--- src/rtl/mac_operand_feeder.sv ---
// rtl/mac_operand_feeder.sv - gathers SETS operand triples, starts the MAC, returns its result
// A watchdog converts a MAC that never completes into an error result.

module mac_operand_feeder #(
  parameter int SIZE    = 4,
  parameter int SETS    = 8,
  parameter int TIMEOUT = 1024
) (
  input  logic                     clk,
  input  logic                     reset_n,
  input  logic                     in_valid,
  output logic                     in_ready,
  input  logic [SIZE-1:0]          in_a,
  input  logic [SIZE-1:0]          in_b,
  input  logic [SIZE-1:0]          in_c,
  output logic                     mac_valid,
  output logic [SETS*SIZE-1:0]     mac_a,
  output logic [SETS*SIZE-1:0]     mac_b,
  output logic [SETS*SIZE-1:0]     mac_c,
  input  logic                     mac_ready,
  input  logic [2*SIZE+SETS-1:0]   mac_out,
  output logic                     res_valid,
  input  logic                     res_ready,
  output logic [2*SIZE+SETS-1:0]   res_data,
  output logic                     res_err
);

  localparam int RW = 2*SIZE + SETS;
  localparam int VW = SETS*SIZE;
  localparam int IW = (SETS > 1) ? $clog2(SETS) : 1;
  localparam int CW = (TIMEOUT > 0) ? $clog2(TIMEOUT + 1) : 1;

  localparam logic [IW-1:0] IDX_LAST = IW'(SETS - 1);
  localparam logic [CW-1:0] CNT_MAX  = '1;
  localparam logic [CW-1:0] CNT_TO   = CW'(TIMEOUT);

  typedef enum logic [1:0] {
    S_FILL = 2'd0,
    S_FIRE = 2'd1,
    S_WAIT = 2'd2,
    S_HOLD = 2'd3
  } state_t;

  state_t          state_q, state_d;
  logic [IW-1:0]   idx_q, idx_d;
  logic [CW-1:0]   cnt_q, cnt_d;
  logic [VW-1:0]   mac_a_q, mac_a_d;
  logic [VW-1:0]   mac_b_q, mac_b_d;
  logic [VW-1:0]   mac_c_q, mac_c_d;
  logic [RW-1:0]   res_data_q, res_data_d;
  logic            res_err_q, res_err_d;
  logic            wait_first;

  always_ff @(posedge clk) begin
    if (!reset_n) begin
      state_q    <= S_FILL;
      idx_q      <= '0;
      cnt_q      <= '0;
      mac_a_q    <= '0;
      mac_b_q    <= '0;
      mac_c_q    <= '0;
      res_data_q <= '0;
      res_err_q  <= 1'b0;
    end else begin
      state_q    <= state_d;
      idx_q      <= idx_d;
      cnt_q      <= cnt_d;
      mac_a_q    <= mac_a_d;
      mac_b_q    <= mac_b_d;
      mac_c_q    <= mac_c_d;
      res_data_q <= res_data_d;
      res_err_q  <= res_err_d;
    end
  end

  // The counter is zero only in the first WAIT cycle; it saturates at a nonzero value.
  assign wait_first = (cnt_q == '0);

  always_comb begin
    state_d    = state_q;
    idx_d      = idx_q;
    cnt_d      = cnt_q;
    mac_a_d    = mac_a_q;
    mac_b_d    = mac_b_q;
    mac_c_d    = mac_c_q;
    res_data_d = res_data_q;
    res_err_d  = res_err_q;
    case (state_q)
      S_FILL: begin
        if (in_valid) begin
          mac_a_d[idx_q*SIZE +: SIZE] = in_a;
          mac_b_d[idx_q*SIZE +: SIZE] = in_b;
          mac_c_d[idx_q*SIZE +: SIZE] = in_c;
          if (idx_q == IDX_LAST) begin
            idx_d   = '0;
            state_d = S_FIRE;
          end else begin
            idx_d = idx_q + IW'(1);
          end
        end
      end
      S_FIRE: begin
        cnt_d   = '0;
        state_d = S_WAIT;
      end
      S_WAIT: begin
        if (cnt_q != CNT_MAX) begin
          cnt_d = cnt_q + CW'(1);
        end
        // A genuine completion beats a simultaneous watchdog expiry.
        if (!wait_first && mac_ready) begin
          res_data_d = mac_out;
          res_err_d  = 1'b0;
          state_d    = S_HOLD;
        end else if ((TIMEOUT != 0) && (cnt_d == CNT_TO)) begin
          res_data_d = '0;
          res_err_d  = 1'b1;
          state_d    = S_HOLD;
        end
      end
      S_HOLD: begin
        if (res_ready) begin
          res_err_d = 1'b0;
          state_d   = S_FILL;
        end
      end
      default: begin
        state_d = S_FILL;
      end
    endcase
  end

  assign in_ready  = (state_q == S_FILL);
  assign mac_valid = (state_q == S_FIRE);
  assign res_valid = (state_q == S_HOLD);
  assign mac_a     = mac_a_q;
  assign mac_b     = mac_b_q;
  assign mac_c     = mac_c_q;
  assign res_data  = res_data_q;
  assign res_err   = res_err_q;

endmodule

--- config.mk ---
export PLATFORM = ihp-sg13g2
export DESIGN_NAME = mac_operand_feeder
export DESIGN_NICKNAME = d
export VERILOG_FILES = /design/src/rtl/mac_operand_feeder.sv
export SDC_FILE = /design/constraint.sdc
export NUM_CORES = 1
export LEC_CHECK = 0
export BUFFER_PORTS_ARGS = -buffer_cell sg13g2_buf_2
export CORE_ASPECT_RATIO = 0.8
export CORE_MARGIN = 20
export CORE_UTILIZATION = 30
export DETAILED_ROUTE_END_ITERATION = 16
export GPL_ROUTABILITY_DRIVEN = 0
export GPL_TIMING_DRIVEN = 0
export PLACE_DENSITY = 0.53
export SETUP_SLACK_MARGIN = 0.05
export SLEW_MARGIN = 20
export SYNTH_ARGS = -nofsm -noshare
export SYNTH_HDL_FRONTEND = slang
export SYNTH_SLANG_ARGS = --single-unit
--- constraint.sdc ---
create_clock -name clk -period 1.57 [get_ports clk]
set_clock_uncertainty 0.05 [all_clocks]
set_input_delay 0.2355 -clock clk [delete_from_list [all_inputs] [get_ports clk]]
set_output_delay 0.2355 -clock clk [all_outputs]
set_load 0.01 [all_outputs]
==> results.md, run 1 <==
* Well Taps at 0
* Launching element type of the critical path: flip-flop
* Number of hold buffers added after cts at 0
* Std cell rows at between 40 and 50
* Run status: complete, but fails checks
* Root Driver: sg13g2_buf_8
* Clock tree from TritonCTS: done
* Number of antenna-violating nets in the routed design at 0
* Worst slew margin relative to its limit at between 80 and 90%
* Total Power at 9104 uW
* Setup repair after global routing missed its margin: true
* Number of global-route vias before repair at 5668
* Cell count after synthesis at 632
* Hold WC Path Type: in2reg
* Post-Syn Area at about 0.012 mm2
* Synthesis-to-layout area growth at 36.11%
* Number of port buffers at 134
* Final hold violation count at 0
* Critical Path End Type: flip-flop
* Maximum fanout along the worst path at 8
* Initial DRC Count at approximately 190
* Number of synthesis warnings at 1
* Number of maximum-capacitance constraint violations at 0
* Data required, critical path at roughly 1.7 ns
* Initial Utilization at a little under a third
* Source-to-sink clock delay at the later pin of the worst-skew pair at between 0.3 and 0.4 ns
* I/O Pins at about 150
* Initial antenna violation count at 0
* Post-synthesis sequential element count at 129
* Final cycle utilization of the critical path at approximately 92%
* Worst Setup Slack, final at 0.1263 ns
* Worst vdd rail ir drop at 0.02335 V
* 1st-pass router iterations at 4
* Maximum clock path buffer count at 3
* Pin slew with the least headroom to its limit at ~0.30 ns
* Global-route wire length before repair at about 42000 um
* Core Area at 0.03723 mm2
* Total clock buffers created by CTS at 49
* Cell occurring most often along the worst timing path: sg13g2_buf_8
* CTS H-tree lvls at 5
* Post-layout util at a little over two fifths
* Post-synthesis average cell area at approximately 18 um2
* Total number of nets in the final design at approximately 1k
* Via-to-Cell Ratio at roughly 5.1
* Half-perimeter wire length after detailed placement at 21980 um
* Number of failing setup endpoints in the final timing report at 0
* Global router's overall resource usage at about 7%
* Per-cell routed wire length at about 29 um
* Total overflow reported by the global router at 0
* Die Y at 215.4 um
* Max Slew Vio Count at 0
* Leak pwr at between 1 and 1.5 uW
* Count of vias placed by the detailed router at 5117
* CTS sink count at 129
* Post-detailed-placement cell area at 0.01396 mm2
* Filler cell count in the final layout at ~2.3k
* Power per cell area at approximately 580 mW/mm2
* Critical Path AT at about 1.6 ns
* Critical path, cell by cell: buf_8 > nor2b_1 > and4_1 > buf_1 > buf_8 > buf_2 > nand3_1 > a221oi_1
* Fraction of layout instances using a drive strength above 1 at roughly a quarter
* Count of distinct cell types in the synthesized netlist at 31
* Hold_ws at between 0.05 and 0.06 ns
* Post-route cell area at roughly 0.016 mm2
* Area enclosed by the die boundary at around 0.056 mm2
* Peak clock frequency supported by timing at a little under 700 MHz
* Crit path buf inv count at 4
* Crit-path leading delay family: buffers and inverters
* Fraction of the yosys area taken by sequential cells at a little over half
* Largest net degree at the start of global routing at 17
* Master of the slowest instance on the critical path: sg13g2_and4_1
* Pins over their fanout limit at 1
* Antenna cells at 0
* Shortest clock period the worst path allows after layout at ~1.4 ns
* DP Worst Slack at -0.4661 ns
* Leading cell type in the layout, fill and taps excluded: sg13g2_buf_2
* Clock transition at the register clock pins on the worst setup and hold paths after CTS at 0.02 ns
* Final wirelength at roughly 29000 um
* Violated checks: max-fanout violations
* Kind of critical path: reg2reg
* Top library cells by usage in the layout, fill and taps aside: sg13g2_buf_2, sg13g2_tiehi, sg13g2_dfrbpq_1, sg13g2_and2_1, sg13g2_nand2_1
* Overall die width at around 260 um
* Slowest cell delay on critical path at 0.21 ns
* Detailed-route DRC error count at 0
[state kept, by name (all words and copies together), names as in the netlist]
signal	flops
cnt_q	11
idx_q	3
mac_a	32
mac_b	32
mac_c	32
res_data	16
res_err	1
state_q	2
[cells in the mapped netlist (all sizes together)]
cell,number,area share [%]
dfrbpq,129,55
and2,81,6.4
a21oi,77,6.1
nand2,76,4.8
buf,64,6.2
mux2,64,10
nand2b,49,3.9
inv,13,0.66
nor3,13,1.1
nor2,12,0.76
nor4,11,1.3
nand3,10,0.79
o21ai,7,0.55
nand4,6,0.57
nor2b,4,0.31
a221oi,3,0.38
and4,3,0.38
and3,2,0.22
nand3b,2,0.22
xnor2,2,0.25
a21o,1,0.11
a22oi,1,0.094
or2,1,0.079
tiehi,1,0.063
[final timing paths]
check	startpoint	to	slack, ns	depth (start not counted)
worst max-delay path	state_q[0]	cnt_q[9]	0.13	8
worst min-delay path	mac_ready	res_err	0.05	3
worst min register to register	mac_a[22]	mac_a[22]	0.25	2
worst max register to register	state_q[0]	cnt_q[9]	0.13	8
[routing by layer]
layer | part of all wire (%) | wire length (um) | global-route usage [%] | up-vias
Metal1 | - | - | - | 2800
Metal5 | 0 | 0 | 0 | -
Metal2 | 51 | 14610 | 15.71 | 2289
Metal4 | 0.45 | 130 | 0 | 0
Metal3 | 49 | 14060 | 12.31 | 28
[timing repair]
| item | CTS | global route |
|---|---|---|
| pin swaps | 7 | 6 |
| gates cloned | 0 | 0 |
| gates resized for setup | 14 | 21 |
| setup buffers | 6 | 6 |
| setup endpoints to repair | 87 | 76 |
[power by group]
part           switching [uW]  internal (uW)
clock                    1230           3020
combinational             195            131
sequential               15.2           4510
total                    1440           7660
[cell type report]
| cell class | instances | area (um2) | area share [%] |
|---|---|---|---|
| clock inverter | 1 | 5.443 | 0.03468 |
| sequential | 129 | 6321 | 40.28 |
| buffer | 64 | 709.4 | 4.520 |
| tie | 129 | 936.2 | 5.965 |
| inverter | 13 | 76.20 | 0.4855 |
| multi-input combinational | 425 | 4451 | 28.36 |
| timing repair buffer | 185 | 1691 | 10.77 |
| clock buffer | 49 | 1504 | 9.584 |
[worst reg2reg max path, stage by stage (launching register included)]
cell             delay, ns
sg13g2_dfrbpq_1       0.18
sg13g2_buf_8          0.08
sg13g2_nor2b_1        0.14
sg13g2_and4_1         0.21
sg13g2_buf_1          0.14
sg13g2_buf_8          0.11
sg13g2_buf_2          0.15
sg13g2_nand3_1        0.11
sg13g2_a221oi_1       0.14
[logic make-up (layout without fill, tap and decap cells)]
logic type / count (synthesis) / in the layout / synth area share (%)
AND/OR/NAND/NOR: 270 / 270 / 20.80
flip-flops: 129 / 129 / 54.81
AO/OA/AOI/OAI: 89 / 89 / 7.191
buffers and inverters: 77 / 312 / 6.814
multiplexers: 64 / 64 / 10.07
XOR/XNOR: 2 / 2 / 0.2518
other: 1 / 129 / 0.06294
[stage by stage]
stage,TNS [ns],cells
final,0,995
after floorplan,0,760
after global placement,0,894
after global routing,0,995
after CTS,0,989
after detailed placement,-8.739,933
Note: power is estimated with default switching activity, not from simulation.
==> inputs of run 2 (changes only) <==
--- a/config.mk
+++ b/config.mk
@@ -13,7 +13,7 @@
 export GPL_ROUTABILITY_DRIVEN = 0
 export GPL_TIMING_DRIVEN = 0
 export PLACE_DENSITY = 0.53
-export SETUP_SLACK_MARGIN = 0.05
+export SETUP_SLACK_MARGIN = 0.15
 export SLEW_MARGIN = 20
 export SYNTH_ARGS = -nofsm -noshare
 export SYNTH_HDL_FRONTEND = slang
==> results.md, run 2 (synthesis results as in run 1) <==
* Die Y at 215.4 um (unchanged)
* Reg-to-reg critical path startpoint: state_q[0] (unchanged)
* Master of the slowest instance on the critical path: sg13g2_and4_1 (unchanged)
* Number of global-route vias before repair at 5667 (was 5668)
* Clock transition at the register clock pins on the worst setup and hold paths after CTS at 0.02 ns (about the same)
* Initial antenna violation count at 0 (unchanged)
* Power per cell area at 571.7 mW/mm2 (was 580.1 mW/mm2)
* Max Slew Vio Count at 0 (unchanged)
* Number of hold buffers added after cts at 0 (unchanged)
* GRT Metal4 Usage at 0% (unchanged)
* Std cell rows at 45 (unchanged)
* Source-to-sink clock delay at the later pin of the worst-skew pair at 0.37 ns (about the same)
* Total number of nets in the final design at 1039 (was 1029)
* Maximum fanout along the worst path at 8 (unchanged)
* Count of vias placed by the detailed router at 5169 (was 5117)
* Core Area at 0.03723 mm2 (unchanged)
* Clk network pwr share at 46.7% (about the same)
* Global router's overall resource usage at 6.946% (was 6.927%)
* Launching element type of the critical path: flip-flop (unchanged)
* Pin slew with the least headroom to its limit at 0.3181 ns (was 0.3033 ns)
* Final hold violation count at 0 (unchanged)
* Area enclosed by the die boundary at 0.05582 mm2 (unchanged)
* Antenna cells at 0 (unchanged)
* Data required, critical path at 1.76 ns (was 1.74 ns)
* Peak clock frequency supported by timing at 723.7 MHz (was 692.7 MHz)
* Number of port buffers at 134 (unchanged)
* CTS H-tree lvls at 5 (unchanged)
* Root Driver: sg13g2_buf_8 (unchanged)
* Maximum clock path buffer count at 3 (unchanged)
* Top library cells by usage in the layout, fill and taps aside: sg13g2_buf_2, sg13g2_tiehi, sg13g2_dfrbpq_1, sg13g2_and2_1, sg13g2_nand2_1 (unchanged)
* GR Layer Usage Metal3 at 12.28% (was 12.31%)
* Violated checks: max-fanout violations (unchanged)
* Synthesis-to-layout area growth at 38.33% (was 36.11%)
* Cell occurring most often along the worst timing path: sg13g2_buf_8 (unchanged)
* Number of maximum-capacitance constraint violations at 0 (unchanged)
* Final wirelength at 28980 um (was 28790 um)
* Fraction of power spent switching nets at 15.93% (was 15.85%)
* Leak pwr at 1.430 uW (was 1.442 uW)
* Via-to-Cell Ratio at 5.143 (about the same)
* Global-route wire length before repair at 42440 um (was 42340 um)
* Crit path launch: state_q[0] (unchanged)
* Combinational fraction of design power at 3.7% (was 3.6%)
* Fraction of layout instances using a drive strength above 1 at 25.07% (was 24.52%)
* Half-perimeter wire length after detailed placement at 21980 um (unchanged)
* Hold WC Path Type: in2reg (unchanged)
* Total negative slack for setup checks at 0 ns (unchanged)
* Busiest layer in global routing: Metal2 (unchanged)
* Critical Path End Type: flip-flop (unchanged)
* Leading cell type in the layout, fill and taps excluded: sg13g2_buf_2 (unchanged)
* Critical Path AT at 1.57 ns (was 1.62 ns)
* Launch instance of the worst min-delay path: in_valid (was mac_ready)
* Overall die width at 259.2 um (unchanged)
* DP Worst Slack at -0.4661 ns (unchanged)
* Post-layout util at 42.84% (was 42.15%)
* Clock tree from TritonCTS: done (unchanged)
* Detailed-route DRC error count at 0 (unchanged)
* Shortest clock period the worst path allows after layout at 1.382 ns (was 1.444 ns)
* Placed cells at 933 (unchanged)
* Filler cell count in the final layout at 2306 (was 2312)
* Kind of critical path: reg2reg (unchanged)
* Initial Utilization at 30.97% (unchanged)
* Worst vdd rail ir drop at 0.02393 V (was 0.02335 V)
* CTS sink count at 129 (unchanged)
* Largest net degree at the start of global routing at 17 (unchanged)
* Proportion of power drawn by flip-flops and latches at 49.7% (about the same)
* Initial DRC Count at 183 (was 194)
* Well Taps at 0 (unchanged)
* Crit-path leading delay family: buffers and inverters (unchanged)
* Critical path, cell by cell: buf_8 > or2_1 > buf_4 > buf_8 > inv_4 > and4_1 > buf_8 > buf_2 > buf_8 > nand2_1 > a21oi_1 (was buf_8 > nor2b_1 > and4_1 > buf_1 > buf_8 > buf_2 > nand3_1 > a221oi_1)
* Psw at 1453 uW (was 1443 uW)
* Number of failing setup endpoints in the final timing report at 0 (unchanged)
* Final cycle utilization of the critical path at 88.01% (was 91.95%)
* I/O Pins at 149 (unchanged)
* Worst Setup Slack, final at 0.1883 ns (was 0.1263 ns)
* Crit path buf inv count at 7 (was 4)
* Total overflow reported by the global router at 0 (unchanged)
* Number of antenna-violating nets in the routed design at 0 (unchanged)
* Pins over their fanout limit at 1 (unchanged)
* Per-cell routed wire length at 28.83 um (was 28.94 um)
* Worst slew margin relative to its limit at 87.31% (was 87.91%)
* 1st-pass router iterations at 5 (was 4)
* Setup repair after global routing missed its margin: true (unchanged)
* Final cell count without fillers at 1005 (was 995)
* Global-route track usage on Metal2 at 15.83% (was 15.71%)
* Total clock buffers created by CTS at 49 (unchanged)
* Run status: complete, but fails checks (unchanged)
* Internal Power at 7665 uW (was 7660 uW)
* Slowest cell delay on critical path at 0.19 ns (was 0.21 ns)
==> run 2: power by group through the flow <==
stage	clock network (uW)	logic [uW]	registers, uW
after global placement	0	307	4560
after detailed placement	0	322	4560
after floorplan	0	182	4570
after CTS	4320	331	4530
after global routing	4480	377	4530
final	4260	333	4530
==> run 2: worst reg2reg max path: cells and delay by family, from the launching register on <==
kind                   cells  stage delay [ns]
buffers and inverters      7             0.58
AND/OR/NAND/NOR            3             0.36
flip-flops                 1             0.18
AO/OA/AOI/OAI              1             0.09
==> run 2: path summary, 6_finish.rpt <==
kind / cells after the start / slack (ns) / to
max: 11 / 0.19 / mac_c[20]
max reg2reg: 11 / 0.19 / mac_c[20]
min: 3 / 0.05 / idx_q[0]
min reg2reg: 2 / 0.25 / mac_b[15]
==> run 2: area by class of cell <==
class | instances | area [um2] | share of cell area, %
multi-input cells | 425 | 4465 | 27.99
plain buffers | 64 | 731.2 | 4.584
inverters | 13 | 76.20 | 0.4778
tie cells | 129 | 936.2 | 5.870
repair buffers | 195 | 1911 | 11.98
clock inverters | 1 | 5.443 | 0.03413
flip-flops and latches | 129 | 6321 | 39.63
clock buffers | 49 | 1504 | 9.430
==> run 2: metrics by stage <==
stage               hold WS, ns  instance area, um2  total power [uW]
floorplan                0.2575               12460              4749
global placement         0.2433               13680              4869
detailed placement       0.2471               13960              4885
CTS                     0.03498               15690              9174
global route            0.03648               15950              9385
finish                  0.05398               15950              9119
==> run 2: metal layers <==
metal	vias up	part of all wire, %	wire length [um]
Metal1	2822	-	-
Metal2	2315	51	14680
Metal4	0	0.72	209
Metal5	-	0	0
Metal3	32	49	14090
==> run 2: timing repair <==
| item | 4_1_cts | 5_1_grt |
|---|---|---|
| gates resized for setup | 33 | 24 |
| setup buffers | 9 | 13 |
| pin swaps | 8 | 6 |
| endpoints found under the setup margin | 93 | 81 |
==> inputs of run 3 (changes only) <==
--- a/config.mk
+++ b/config.mk
@@ -8,11 +8,11 @@
 export BUFFER_PORTS_ARGS = -buffer_cell sg13g2_buf_2
 export CORE_ASPECT_RATIO = 0.8
 export CORE_MARGIN = 20
-export CORE_UTILIZATION = 30
+export CORE_UTILIZATION = 55
 export DETAILED_ROUTE_END_ITERATION = 16
 export GPL_ROUTABILITY_DRIVEN = 0
 export GPL_TIMING_DRIVEN = 0
-export PLACE_DENSITY = 0.53
+export PLACE_DENSITY = 0.86
 export SETUP_SLACK_MARGIN = 0.15
 export SLEW_MARGIN = 20
 export SYNTH_ARGS = -nofsm -noshare
==> results.md, run 3 (synthesis results as in run 1) <==
* Run status: complete, but fails checks (unchanged)
* Violated checks: max-fanout violations (unchanged)
* Worst vdd rail ir drop at 0.006187 V (was 0.02393 V)
* Hold WC Path Type: in2reg (unchanged)
* Launching element type of the critical path: flip-flop (unchanged)
* Filler cell count in the final layout at 752 (was 2306)
* Number of global-route vias before repair at 5749 (was 5667)
* Largest net degree at the start of global routing at 17 (unchanged)
* Leading cell type in the layout, fill and taps excluded: sg13g2_buf_2 (unchanged)
* Hold_ws at 0.06129 ns (was 0.05398 ns)
* Total number of nets in the final design at 1059 (was 1039)
* Fraction of layout instances using a drive strength above 1 at 26.34% (was 25.07%)
* Maximum clock path buffer count at 3 (unchanged)
* Source-to-sink clock delay at the later pin of the worst-skew pair at 0.37 ns (about the same)
* Number of maximum-capacitance constraint violations at 0 (unchanged)
* Top library cells by usage in the layout, fill and taps aside: sg13g2_buf_2, sg13g2_tiehi, sg13g2_dfrbpq_1, sg13g2_buf_1, sg13g2_and2_1 (was sg13g2_buf_2, sg13g2_tiehi, sg13g2_dfrbpq_1, sg13g2_and2_1, sg13g2_nand2_1)
* Root Driver: sg13g2_buf_8 (unchanged)
* GR Layer Usage Metal3 at 17.26% (was 12.28%)
* Half-perimeter wire length after detailed placement at 20250 um (was 21980 um)
* Power per cell area at 560.4 mW/mm2 (was 571.7 mW/mm2)
* Setup repair after global routing missed its margin: true (unchanged)
* Std cell rows at 33 (was 45)
* Worst slew margin relative to its limit at 87.46% (was 87.31%)
* CTS sink count at 129 (unchanged)
* Total clock buffers created by CTS at 49 (unchanged)
* Setup slack of the most critical reg-to-reg path at 0.03 ns (was 0.19 ns)
* Number of antenna-violating nets in the routed design at 0 (unchanged)
* Critical Path AT at 1.72 ns (was 1.57 ns)
* Initial Utilization at 57.31% (was 30.97%)
* Max Slew Vio Count at 0 (unchanged)
* Detailed-route DRC error count at 0 (unchanged)
* Die Y at 169.5 um (was 215.4 um)
* Antenna cells at 0 (unchanged)
* Total negative slack for setup checks at 0 ns (unchanged)
* Well Taps at 0 (unchanged)
* Final cycle utilization of the critical path at 98.12% (was 88.01%)
* Data required, critical path at 1.75 ns (was 1.76 ns)
* Critical Path End Type: flip-flop (unchanged)
* Pin slew with the least headroom to its limit at 0.3145 ns (was 0.3181 ns)
* Final hold violation count at 0 (unchanged)
* Per-cell routed wire length at 27.78 um (was 28.83 um)
* Number of hold buffers added after cts at 0 (unchanged)
* Total Power at 9106 uW (was 9119 uW)
* Shortest clock period the worst path allows after layout at 1.540 ns (was 1.382 ns)
* Pins over their fanout limit at 1 (unchanged)
* Initial DRC Count at 286 (was 183)
* Area enclosed by the die boundary at 0.03422 mm2 (was 0.05582 mm2)
* Leak pwr at 0.3829 uW (was 1.430 uW)
* CTS H-tree lvls at 5 (unchanged)
* Initial antenna violation count at 0 (unchanged)
* Clock tree from TritonCTS: done (unchanged)
* Number of failing setup endpoints in the final timing report at 0 (unchanged)
* Overall die width at 201.9 um (was 259.2 um)
* Final wirelength at 28470 um (was 28980 um)
* Busiest layer in global routing: Metal2 (unchanged)
* Via-to-Cell Ratio at 5.490 (was 5.143)
* I/O Pins at 149 (unchanged)
* Global-route track usage on Metal2 at 27.26% (was 15.83%)
* Total overflow reported by the global router at 0 (unchanged)
* Maximum fanout along the worst path at 4 (was 8)
* Number of port buffers at 134 (unchanged)
* Global-route wire length before repair at 41980 um (was 42440 um)
* Count of vias placed by the detailed router at 5627 (was 5169)
* GRT Metal4 Usage at 0% (unchanged)
* 1st-pass router iterations at 5 (unchanged)
* Kind of critical path: reg2reg (unchanged)
* Peak clock frequency supported by timing at 649.2 MHz (was 723.7 MHz)
* Synthesis-to-layout area growth at 40.91% (was 38.33%)
* Global router's overall resource usage at 10.82% (was 6.946%)
* Core Area at 0.02012 mm2 (was 0.03723 mm2)
* Clock transition at the register clock pins on the worst setup and hold paths after CTS at 0.02 ns (about the same)
==> run 3: layer usage <==
metal	share of wire, %	wire length [um]
Metal2	52	14790
Metal3	43	12310
Metal4	4.8	1354
Metal5	0.035	10
==> run 3: area by class of cell <==
class	instances	area [um2]	area share, %
Clock buffer	49	1504	9.257
Sequential cell	129	6321	38.91
Tie cell	129	936.2	5.762
Timing Repair Buffer	215	2097	12.91
Clock inverter	1	5.443	0.03350
Buffer	64	733.0	4.511
Multi-Input combinational cell	425	4574	28.15
Inverter	13	76.20	0.4690
==> run 3: final timing paths <==
check / start / endpoint / depth (start not counted)
hold reg to reg: mac_a[12] / mac_a[12] / 2
setup / recovery: cnt_q[3] / cnt_q[3] / 14
hold / removal: in_valid / idx_q[0] / 3
setup reg to reg: cnt_q[3] / cnt_q[3] / 14
==> run 3: worst max-delay path, cell delays in order, from the launching register on <==
cell,delay [ns]
sg13g2_dfrbpq_2,0.19
sg13g2_buf_8,0.07
sg13g2_buf_16,0.06
sg13g2_nand4_1,0.12
sg13g2_buf_1,0.11
sg13g2_buf_1,0.06
sg13g2_buf_1,0.07
sg13g2_buf_1,0.07
sg13g2_buf_1,0.06
sg13g2_buf_2,0.08
sg13g2_buf_8,0.08
sg13g2_nor2_2,0.12
sg13g2_buf_1,0.12
sg13g2_nor3_2,0.05
sg13g2_nor4_2,0.09
==> run 3: through the flow <==
step	util (%)	cell area, um2	instances	setup WS, ns
detailed placement	69.38	13960	933	-0.3928
finish	80.76	16250	1025	0.02953
global route	80.76	16250	1025	-0.05834
global placement	67.97	13680	894	0.2382
CTS	78.26	15740	1002	0.1507
floorplan	-	12460	760	0.3697
==> run 3: power by group <==
part | switching, uW | internal (uW)
clock | 1230 | 3020
sequential | 16.4 | 4510
combinational | 196 | 135
total | 1440 | 7660
==> run 3: timing repair <==
action | CTS | global route
pin swaps | 11 | 24
setup buffers | 19 | 23
resized for setup | 37 | 44
setup endpoints to repair | 95 | 83
